File: config.mk
export PLATFORM = ihp-sg13g2
export DESIGN_NAME = keypad_matrix_scanner
export DESIGN_NICKNAME = d
export VERILOG_FILES = /design/src/rtl/keypad_matrix_scanner.sv
export SDC_FILE = /design/constraint.sdc
export NUM_CORES = 1
export LEC_CHECK = 0
export ABC_AREA = 1
export ABC_CLOCK_PERIOD_IN_PS = 4200
export BUFFER_PORTS_ARGS = -buffer_cell sg13g2_buf_2
export CAP_MARGIN = 40
export CORE_ASPECT_RATIO = 0.8
export CORE_UTILIZATION = 35
export CTS_CLUSTER_DIAMETER = 40
export DETAILED_ROUTE_END_ITERATION = 12
export PLACE_DENSITY = 0.57
export SYNTH_ARGS = -nofsm -noshare
export SYNTH_HDL_FRONTEND = slang
export SYNTH_SLANG_ARGS = --single-unit
File: constraint.sdc
create_clock -name clk -period 4.2 [get_ports clk]
set_input_delay 0.42 -clock clk [delete_from_list [all_inputs] [get_ports clk]]
set_output_delay 0.42 -clock clk [all_outputs]
set_load 0.1 [all_outputs]
File: src/rtl/keypad_matrix_scanner.sv
// 4x3 keypad scanner: strobes rows one-hot, samples columns once per row period,
// debounces whole-frame results and reports one event per accepted press.
module keypad_matrix_scanner #(
    parameter int SCAN_DIV        = 1000000,
    parameter int DEBOUNCE_FRAMES = 3
) (
    input  logic       clk,
    input  logic       init,
    output logic [3:0] row,
    input  logic [2:0] col,
    output logic [3:0] key_code,
    output logic       key_valid,
    output logic       key_held,
    output logic       multi_key
);

    localparam int              DIV_W     = $clog2(SCAN_DIV);
    localparam logic [DIV_W-1:0] DIV_LAST = DIV_W'(SCAN_DIV - 1);
    localparam logic [3:0]      DEB_MAX   = 4'(DEBOUNCE_FRAMES);
    localparam logic [3:0]      CODE_NONE = 4'hF;

    typedef enum logic [1:0] {CAND_NONE, CAND_KEY, CAND_MULTI} cand_t;
    typedef enum logic [1:0] {ST_IDLE, ST_PRESSED, ST_MULTI} state_t;

    logic [DIV_W-1:0] div_reg;
    logic [1:0]       row_idx_reg;
    logic [3:0]       row_reg;
    logic [1:0]       acc_hits_reg;
    logic [3:0]       acc_code_reg;
    cand_t            prev_cand_reg;
    logic [3:0]       prev_code_reg;
    logic [3:0]       stable_reg;
    state_t           state_reg;
    logic [3:0]       key_code_reg;
    logic             key_valid_reg;
    logic             key_held_reg;
    logic             multi_key_reg;

    // Code of the lowest-numbered active column for each row.
    logic [3:0] row_code_lut [4];
    genvar gi;
    generate
        for (gi = 0; gi < 4; gi++) begin : g_row_map
            if (gi < 3) begin : g_digit
                assign row_code_lut[gi] = col[0] ? 4'(3 * gi + 1) :
                                          col[1] ? 4'(3 * gi + 2) : 4'(3 * gi + 3);
            end else begin : g_symbol
                assign row_code_lut[gi] = col[0] ? 4'd10 : col[1] ? 4'd0 : 4'd11;
            end
        end
    endgenerate

    logic       term;
    logic       frame_end;
    logic       row_multi;
    logic [1:0] row_hits;
    logic [2:0] hit_sum;
    logic [1:0] tot_hits;
    logic [3:0] frame_code;
    cand_t      cand_kind;
    logic [3:0] cand_code;
    logic [3:0] stable_next;

    always_comb begin
        term       = (div_reg == DIV_LAST);
        frame_end  = term && (row_idx_reg == 2'd3);
        row_multi  = (col[0] & col[1]) | (col[0] & col[2]) | (col[1] & col[2]);
        row_hits   = row_multi ? 2'd2 : ((|col) ? 2'd1 : 2'd0);
        hit_sum    = {1'b0, acc_hits_reg} + {1'b0, row_hits};
        tot_hits   = (hit_sum >= 3'd2) ? 2'd2 : hit_sum[1:0];
        frame_code = (acc_hits_reg == 2'd0) ? row_code_lut[row_idx_reg] : acc_code_reg;
        cand_kind  = (tot_hits == 2'd0) ? CAND_NONE :
                     (tot_hits == 2'd1) ? CAND_KEY  : CAND_MULTI;
        cand_code  = (cand_kind == CAND_KEY) ? frame_code : CODE_NONE;
        if (cand_kind == prev_cand_reg && cand_code == prev_code_reg) begin
            stable_next = (stable_reg == DEB_MAX) ? DEB_MAX : stable_reg + 4'd1;
        end else begin
            stable_next = 4'd1;
        end
    end

    always_ff @(posedge clk) begin
        if (init) begin
            div_reg       <= '0;
            row_idx_reg   <= 2'd0;
            row_reg       <= 4'b0001;
            acc_hits_reg  <= 2'd0;
            acc_code_reg  <= CODE_NONE;
            prev_cand_reg <= CAND_NONE;
            prev_code_reg <= CODE_NONE;
            stable_reg    <= 4'd0;
            state_reg     <= ST_IDLE;
            key_code_reg  <= CODE_NONE;
            key_valid_reg <= 1'b0;
            key_held_reg  <= 1'b0;
            multi_key_reg <= 1'b0;
        end else begin
            key_valid_reg <= 1'b0;
            if (term) begin
                div_reg     <= '0;
                row_idx_reg <= row_idx_reg + 2'd1;
                row_reg     <= {row_reg[2:0], row_reg[3]};
            end else begin
                div_reg <= div_reg + 1'b1;
            end

            if (frame_end) begin
                acc_hits_reg  <= 2'd0;
                acc_code_reg  <= CODE_NONE;
                prev_cand_reg <= cand_kind;
                prev_code_reg <= cand_code;
                stable_reg    <= stable_next;
                // Decisions use this frame's stability so the event lands one cycle after frame end.
                if (stable_next == DEB_MAX) begin
                    case (state_reg)
                        ST_IDLE: begin
                            if (cand_kind == CAND_KEY) begin
                                state_reg     <= ST_PRESSED;
                                key_code_reg  <= cand_code;
                                key_held_reg  <= 1'b1;
                                key_valid_reg <= 1'b1;
                            end else if (cand_kind == CAND_MULTI) begin
                                state_reg     <= ST_MULTI;
                                multi_key_reg <= 1'b1;
                            end
                        end
                        ST_PRESSED: begin
                            if (cand_kind == CAND_NONE) begin
                                state_reg    <= ST_IDLE;
                                key_held_reg <= 1'b0;
                                key_code_reg <= CODE_NONE;
                            end else if (cand_kind == CAND_MULTI) begin
                                state_reg     <= ST_MULTI;
                                key_held_reg  <= 1'b0;
                                key_code_reg  <= CODE_NONE;
                                multi_key_reg <= 1'b1;
                            end
                        end
                        ST_MULTI: begin
                            if (cand_kind == CAND_NONE) begin
                                state_reg     <= ST_IDLE;
                                multi_key_reg <= 1'b0;
                            end
                        end
                        default: state_reg <= ST_IDLE;
                    endcase
                end
            end else if (term) begin
                acc_hits_reg <= tot_hits;
                acc_code_reg <= frame_code;
            end
        end
    end

    assign row       = row_reg;
    assign key_code  = key_code_reg;
    assign key_valid = key_valid_reg;
    assign key_held  = key_held_reg;
    assign multi_key = multi_key_reg;

endmodule

==> results of run 1 <==
-- cells in the mapped netlist --
library cell   n
nor4_1         3
a22oi_1        6
nor2b_1        6
inv_2          2
a21oi_1       22
nand2b_1       3
nand3b_1       1
nor2b_2        2
nand4_1       13
nand2_1       60
or4_1          1
buf_2          1
nor2_2         3
nand3_1       26
buf_1          3
a221oi_1       1
nor3_1        19
nor2_1        54
xnor2_1        3
inv_1         59
dfrbpq_1      51
nand2_2        5
nor3_2         5
o21ai_1       15
tiehi          1
-- how the worst min path moves through the flow --
stage / slack (ps) / endpoint / cells after the start / start
after floorplan: 260 / div_reg[0] / 1 / div_reg[0]
after global placement: 280 / div_reg[0] / 1 / div_reg[0]
after detailed placement: 280 / div_reg[0] / 1 / div_reg[0]
after CTS: 290 / div_reg[0] / 1 / div_reg[0]
after global routing: 310 / div_reg[0] / 1 / div_reg[0]
final: 290 / div_reg[0] / 1 / div_reg[0]
-- critical path, stage by stage --
cell and delay (ps):
buf_2 90, inv_2 50, a21oi_1 80, nor2_2 100, nand2_2 100, nor2_2 110
buf_1 150, nand3_1 100, nand2_1 70, nand2_1 50, nor2b_1 60, nand3_1 130
nor2b_2 100, buf_1 160, nand3_1 190, nand2_1 70, nand3_1 80
-- metal layers --
| metal | global-route usage (%) | share of wire [%] | vias to the layer above | wire, µm |
|---|---|---|---|---|
| Metal4 | 0 | 1.6 | 0 | 127 |
| Metal1 | - | - | 1340 | - |
| Metal3 | 9.46 | 53 | 20 | 4300 |
| Metal5 | 0 | 0 | - | 0 |
| Metal2 | 9.81 | 45 | 1043 | 3620 |
-- placed cells by master (no fill, tap or decap), drive strengths merged, types with 3 or more instances in the layout --
cell type   n
inv        66
nor3       24
xnor2       3
tiehi      51
nand4      13
buf        33
nor2       57
o21ai      15
nand3      26
nand2b      3
a22oi       6
nand2      65
nor4        3
a21oi      22
nor2b       8
dfrbpq     51
-- cell families (layout without fill, tap and decap cells) --
kind of cell,count (synthesis),after routing,share of synthesized area [%]
AND/OR/NAND/NOR,201,201,34.0
AO/OA/AOI/OAI,44,44,8.23
flip-flops,51,51,49.5
other,1,51,0.144
buffers and inverters,65,99,7.27
XOR/XNOR,3,3,0.863
-- power groups by stage --
stage               clock network, W   logic, W  registers, W
floorplan                          0  0.0000250      0.000648
global placement                   0  0.0000348      0.000648
detailed placement                 0  0.0000346      0.000648
CTS                         0.000201  0.0000348      0.000638
global route                0.000219  0.0000403      0.000638
finish                      0.000191  0.0000353      0.000639
-- per-stage QoR --
stage	instance area, µm²	setup slack [ps]	utilization [%]	cells
after floorplan	5410	2430	-	415
after global placement	5580	2060	39.3	435
after detailed placement	5580	1970	39.3	435
after CTS	5740	2220	40.5	449
after global routing	5740	2010	40.5	449
final	5740	2200	40.5	449
-- cell type report --
cell class                      instances  area [µm²]  share of cell area (%)
Inverter                               61         336                    5.85
Tie cell                               51         370                    6.45
Timing Repair Buffer                   24         201                    3.51
Multi-Input combinational cell        248        2170                    37.9
Clock inverter                          5        27.2                   0.475
Clock buffer                            9         131                    2.28
Sequential cell                        51        2500                    43.6
==> results.txt, run 1 <==
Status -> complete, no violations
Routability cong. -> 0.471
WP data required -> 4310 ps
Largest net degree at the start of global routing -> 9
IO Count -> 16
Netlist cell types -> 25
Net count, final -> 451
Share of layout cells above drive strength 1 -> 9.13%
Hold slack -> 291 ps
Reg clk slew, reported paths -> 50 ps
Worst-path maximum fanout -> 8
Final Power -> 0.000865 W
Endpoint type of the worst setup path -> flop
Net switching power -> 0.000135 W
Sequential share of the synthesized area -> 49.5%
IO Port Bufs -> 15
H-Tree Level Count -> 3
Worst IR Drop VDD -> 2.12 mV
Logic gate share of total power -> 4.1%
Wire per inst -> 17.9 µm
Critical path endpoint -> key_code[3]
Post-route ant nets -> 0
R2R cell count -> 15
Mapped cell area -> 5040 µm²
Worst setup path start -> col[0]
Hold Vio Cnt, Final -> 0
LEAKAGE -> 533 nW
# hold bufs at CTS -> 0
Vias post-DR -> 2403
Initial core utilization -> 35.6%
Chip Width -> 169 µm
Fmax achieved -> 0.499 GHz
Period minus WS final -> 2000 ps
First-pass iteration count of the detailed router -> 6
Max-fanout violation count -> 0
Vias/cell -> 5.35
Postcts setup bufs -> 0
Syn-to-layout area delta -> 13.7%
Sink Count -> 51
Syn Inst Count -> 365
Synth area leaders -> dfrbpq_1 50%, nand2_1 8.6%, nor2_1 7.8%
Sequential fraction of design power -> 73.9%
Synthesized flop and latch total -> 51
Final setup fails -> 0
CTS Buf Count -> 9
Net Sw Frac -> 15.6%
First-pass GRT wire length -> 13300 µm
Vias in the first global route -> 2474
Core Area -> 14200 µm²
Fin crit share -> 47.7%
RR Startpoint -> acc_hits_reg[0]
Tap Count -> 0
Initial antenna violation count -> 0
Pwr per Cell Area -> 151 nW/µm²
CTS tree -> done
Resized cells post-CTS -> 0
CTS root buf -> buf_4
Max FFs per register -> 20
Data arrival time of the critical path -> 2110 ps
Antenna diodes -> 0
Yosys warns -> 1
Clock network fraction of total power -> 22.0%
Max-slew violation count -> 0
Slew margin rel. -> 87.2%
Fill count -> 944
Crit start category -> primary input
1st-iter DRT viols -> 102
Clock skew -> 3.22 ps
Die area -> 24100 µm²
Skew-Pair Late Insertion Delay -> 240 ps
Hold Crit Class -> reg2reg
GRT Total Usage -> 4.83%
Routed wire length -> 8050 µm
Fin Setup TNS -> 0 ps
Post-detail-place hpwl -> 6440 µm
Synth top area share -> 49.5%
# DRC -> 0
Die Ht -> 142 µm
CTS max path bufs -> 2
Syn Area/Cell -> 13.8 µm²
Setup CP Type -> in2reg
Total gr overflow -> 0
Rows -> 28
Max cap viols -> 0
Worst flop-to-flop path endpoint -> key_code[3]
Measured slew at the worst slew-check pin -> 321 ps
Cell taking the most area after synthesis -> dfrbpq_1
RSZ-0062 raised after global routing -> no
P_int -> 0.000730 W
Worst R2R Setup Slack -> 2220 ps
Note: power is estimated with default switching activity, not from simulation.
==> run 2: changes to the inputs <==
Settings changed: ABC_CLOCK_PERIOD_IN_PS 4200 to 2000.
Clock period 4.2 ns to 2 ns, I/O delays scaled along.
==> results.txt, run 2 (synthesis gave the netlist of run 1 again) <==
Status -> complete, no violations
Vias post-DR -> 2395
CTS root buf -> buf_4
H-Tree Level Count -> 3
IO Port Bufs -> 15
Net count, final -> 458
Area taken by multi-input logic gates -> 2180 µm²
Hold Vio Cnt, Final -> 0
Syn-to-layout area delta -> 14.9%
Post-route ant nets -> 0
Initial core utilization -> 35.6%
Share of layout cells above drive strength 1 -> 9.87%
CTS max path bufs -> 2
Slew margin rel. -> 88.2%
# hold bufs at CTS -> 0
Data arrival time of the critical path -> 1940 ps
Commonest non-fill, non-tap cell in the layout -> inv_1
First-pass iteration count of the detailed router -> 4
Final Core Density -> 40.9%
Vias/cell -> 5.25
LEAKAGE -> 531 nW
1st-iter DRT viols -> 108
GRT Total Usage -> 4.98%
Initial antenna violation count -> 0
Vias in the first global route -> 2538
Max FFs per register -> 20
Tap Count -> 0
Final setup fails -> 0
Worst R2R Setup Slack -> 180 ps
Reg clk slew, reported paths -> 50 ps
Period minus WS final -> 1820 ps
Fmax achieved -> 0.548 GHz
Clock skew -> 4.21 ps
Core Area -> 14200 µm²
# DRC -> 0
Hold Crit Class -> in2reg
Routed wire length -> 8320 µm
CTS tree -> done
Chip Width -> 169 µm
Final Power -> 0.00182 W
Wire per inst -> 18.2 µm
Skew-Pair Late Insertion Delay -> 240 ps
First-pass GRT wire length -> 13700 µm
Measured slew at the worst slew-check pin -> 296 ps
Worst-path maximum fanout -> 8
Pwr per Cell Area -> 315 nW/µm²
Die Ht -> 142 µm
Max-fanout violation count -> 0
Post-detail-place hpwl -> 6560 µm
Endpoint type of the worst setup path -> flop
Rows -> 28
Max-slew violation count -> 0
DP Area -> 5600 µm²
Commonest cells after routing, fill and taps aside -> 64 x inv_1, 60 x nand2_1, 53 x nor2_1
Total gr overflow -> 0
Fill count -> 932
Crit start category -> flop
Max cap viols -> 0
Sink Count -> 51
CTS Buf Count -> 9
Die area -> 24100 µm²
Setup CP Type -> reg2reg
Antenna diodes -> 0
Post-route cell area -> 5800 µm²
WP data required -> 2110 ps
Register area -> 2500 µm²
Largest net degree at the start of global routing -> 9
Fin crit share -> 91.2%
IO Count -> 16
Routability cong. -> 0.470
Worst IR Drop VDD -> 2.86 mV
==> run 2: worst paths after layout <==
kind / startpoint / endpoint / cells after the start
setup / recovery: acc_hits_reg[1] / state_reg[1] / 14
hold / removal: init / row[0] / 3
hold reg to reg: div_reg[0] / div_reg[0] / 1
setup reg to reg: acc_hits_reg[1] / state_reg[1] / 14
==> run 2: metal layers <==
metal,routed length (µm),track usage (%),part of all wire (%)
Metal5,0,0,0
Metal4,125,0,1.5
Metal3,4220,9.25,51
Metal2,3970,10.8,48
==> run 2: worst max-delay path, stage by stage, from the launching register on <==
cell and delay [ps]:
dfrbpq_1 190, inv_1 60, nand2_1 70, nor2_2 110
nand2_2 100, nor2_2 150, nand2_1 110, xnor2_1 110
nor2b_1 140, nand3_1 140, nor2b_2 170, buf_1 130
nand3_1 90, nand2_1 50, a21oi_1 60
==> run 2: power by group <==
part           switching, W  internal [W]
registers        0.00000162       0.00134
clock network      0.000228      0.000173
logic             0.0000572     0.0000225
total              0.000287       0.00154
==> run 2: cell type report <==
class,count,share of cell area (%)
flip-flops and latches,51,43.1
clock inverters,5,0.469
multi-input cells,248,37.6
inverters,61,5.79
tie cells,51,6.38
clock buffers,9,2.25
repair buffers,31,4.41
==> run 2: through the flow <==
stage | worst slack, ps | setup TNS [ps] | hold WS, ps | cells
2_1_floorplan | 447 | 0 | 259 | 415
3_3_place_gp | 156 | 0 | 276 | 438
3_5_place_dp | 82.8 | 0 | 280 | 438
4_1_cts | 155 | 0 | 171 | 452
5_1_grt | -12.7 | -12.7 | 170 | 456
6_report | 177 | 0 | 180 | 456
==> run 2: timing repair <==
action | CTS | global route
setup endpoints to repair | 0 | 6
setup buffers | 0 | 4
endpoints found under the hold margin | 0 | 0
resized for setup | 0 | 4
==> run 3: changes to the inputs <==
Settings changed: ABC_AREA 1 to default, PLACE_DENSITY 0.57 to 0.56.
==> results.txt, run 3 <==
CTS root buf -> buf_4
Post-detail-place hpwl -> 6250 µm
Worst IR Drop VDD -> 1.83 mV
Measured slew at the worst slew-check pin -> 317 ps
RSZ-0062 raised after global routing -> no
Data arrival time of the critical path -> 1970 ps
Skew-Pair Late Insertion Delay -> 240 ps
# hold bufs at CTS -> 0
Resized cells post-CTS -> 0
Synth area leaders -> dfrbpq_1 49%, nor2_1 7.0%, nand2_1 5.8%
Wire per inst -> 19.7 µm
DP Area -> 5650 µm²
CP bufs+invs -> 1
Hold Vio Cnt, Final -> 0
Sequential share of the synthesized area -> 49.1%
Vias in the first global route -> 2357
LEAKAGE -> 540 nW
Rows -> 28
Vias post-DR -> 2189
Commonest cells after routing, fill and taps aside -> 51 x dfrbpq_1, 51 x tiehi, 49 x nor2_1
Synthesized flop and latch total -> 51
Post-route ant nets -> 0
Yosys warns -> 1
Fmax achieved -> 0.541 GHz
Routability cong. -> 0.464
Final Power -> 0.00183 W
Initial core utilization -> 35.8%
Hold_sp -> multi_key
Share of layout cells above drive strength 1 -> 7.11%
Syn-to-layout area delta -> 14.1%
CP cell instances -> and2_1 -> nand4_1 -> nor4_2 -> o21ai_1 -> or4_1 -> nor4_2 -> buf_1 -> nand3_1 -> mux2_1
IO Port Bufs -> 15
Fill count -> 910
Count leader, synth -> dfrbpq_1
Vias/cell -> 5.37
Status -> complete, no violations
Max stage delay cell, worst path -> nand4_1
Chip Width -> 170 µm
Postcts setup bufs -> 0
CP delay by family, top -> simple AND/OR/NAND/NOR gates
Syn Inst Count -> 320
Mapped cell area -> 5090 µm²
CTS tree -> done
Worst-path maximum fanout -> 8
Crit start category -> flop
Die Ht -> 143 µm
Slew margin rel. -> 87.4%
Clock skew -> 5.36 ps
Max cap viols -> 0
Routed wire length -> 8030 µm
Die area -> 24300 µm²
CTS max path bufs -> 2
Net count, final -> 410
Netlist cell types -> 30
Top post-synthesis cells by count -> 51 x dfrbpq_1, 49 x nor2_1, 41 x nand2_1, 20 x a21oi_1, 19 x o21ai_1
Max-slew violation count -> 0
Pwr per Cell Area -> 314 nW/µm²
Fin crit share -> 92.5%
GRT Total Usage -> 4.91%
Syn Area/Cell -> 15.9 µm²
Period minus WS final -> 1850 ps
H-Tree Level Count -> 3
# DRC -> 0
1st-iter DRT viols -> 108
RR Startpoint -> div_reg[14]
CTS Buf Count -> 9
Worst setup path start -> div_reg[14]
Hold Crit Class -> reg2reg
Area taken by multi-input logic gates -> 2440 µm²
Max-fanout violation count -> 0
Cell taking the most area after synthesis -> dfrbpq_1
Synth top area share -> 49.1%
Most frequent CP cell -> nor4_2
Largest stage delay on the critical path -> 280 ps
Fin Setup TNS -> 0 ps
First-pass iteration count of the detailed router -> 4
Sink Count -> 51
Reg clk slew, reported paths -> 50 ps
IO Count -> 16
Antenna diodes -> 0
First-pass GRT wire length -> 13500 µm
Initial antenna violation count -> 0
Core Area -> 14200 µm²
Tap Count -> 0
Final setup fails -> 0
Main synth FF type -> dfrbpq_1
Post-route cell area -> 5810 µm²
Largest net degree at the start of global routing -> 9
Endpoint type of the worst setup path -> flop
Max FFs per register -> 20
WP data required -> 2120 ps
Setup CP Type -> reg2reg
Register area -> 2500 µm²
Total gr overflow -> 0
-- run 3: worst min-delay path, stage by stage, from the launching register on --
cell	delay (ps)
dfrbpq_1	180
a21oi_1	40
nor2b_1	30
-- run 3: cell type report --
cell class              instances  share of cell area [%]
clock inverters                 5                   0.469
inverters                       7                   0.656
repair buffers                 37                    5.13
tie cells                      51                    6.38
clock buffers                   9                    2.25
flip-flops and latches         51                    43.0
multi-input cells             248                    42.1
-- run 3: where the power goes --
| group | total (W) | switching (W) | internal [W] |
|---|---|---|---|
| clock | 0.000398 | 0.000224 | 0.000173 |
| sequential | 0.00135 | 0.00000512 | 0.00135 |
| combinational | 0.0000766 | 0.0000527 | 0.0000238 |
-- run 3: logic make-up after synthesis --
logic type | after synthesis | synth area share, %
AND/OR/NAND/NOR | 169 | 29.2
flip-flops | 51 | 49.1
AO/OA/AOI/OAI | 43 | 7.92
XOR/XNOR | 27 | 7.70
buffers and inverters | 20 | 2.71
multiplexers | 9 | 3.21
other | 1 | 0.143
-- run 3: final timing paths --
| kind | to | slack (ps) | cells after the start |
|---|---|---|---|
| worst min-delay path | multi_key | 290 | 2 |
| worst max register to register | state_reg[0] | 150 | 9 |
| worst max-delay path | state_reg[0] | 150 | 9 |
| worst min register to register | multi_key | 290 | 2 |
-- run 3: per-stage QoR --
step           worst slack (ps)  utilization, %  hold slack [ps]  std cells
6_report                    150            40.8              286        408
4_1_cts                     164            40.8              278        408
5_1_grt                   0.446            40.8              286        408
2_1_floorplan               203               -              281        370
3_5_place_dp                146            39.7              278        394
3_3_place_gp                185            39.7              275        394
-- run 3: layer usage --
metal	up-vias	wire length, µm	track usage [%]
Metal1	1239	-	-
Metal2	938	3860	10.8
Metal3	12	4130	9.02
Metal4	0	38	0
Metal5	-	0	0
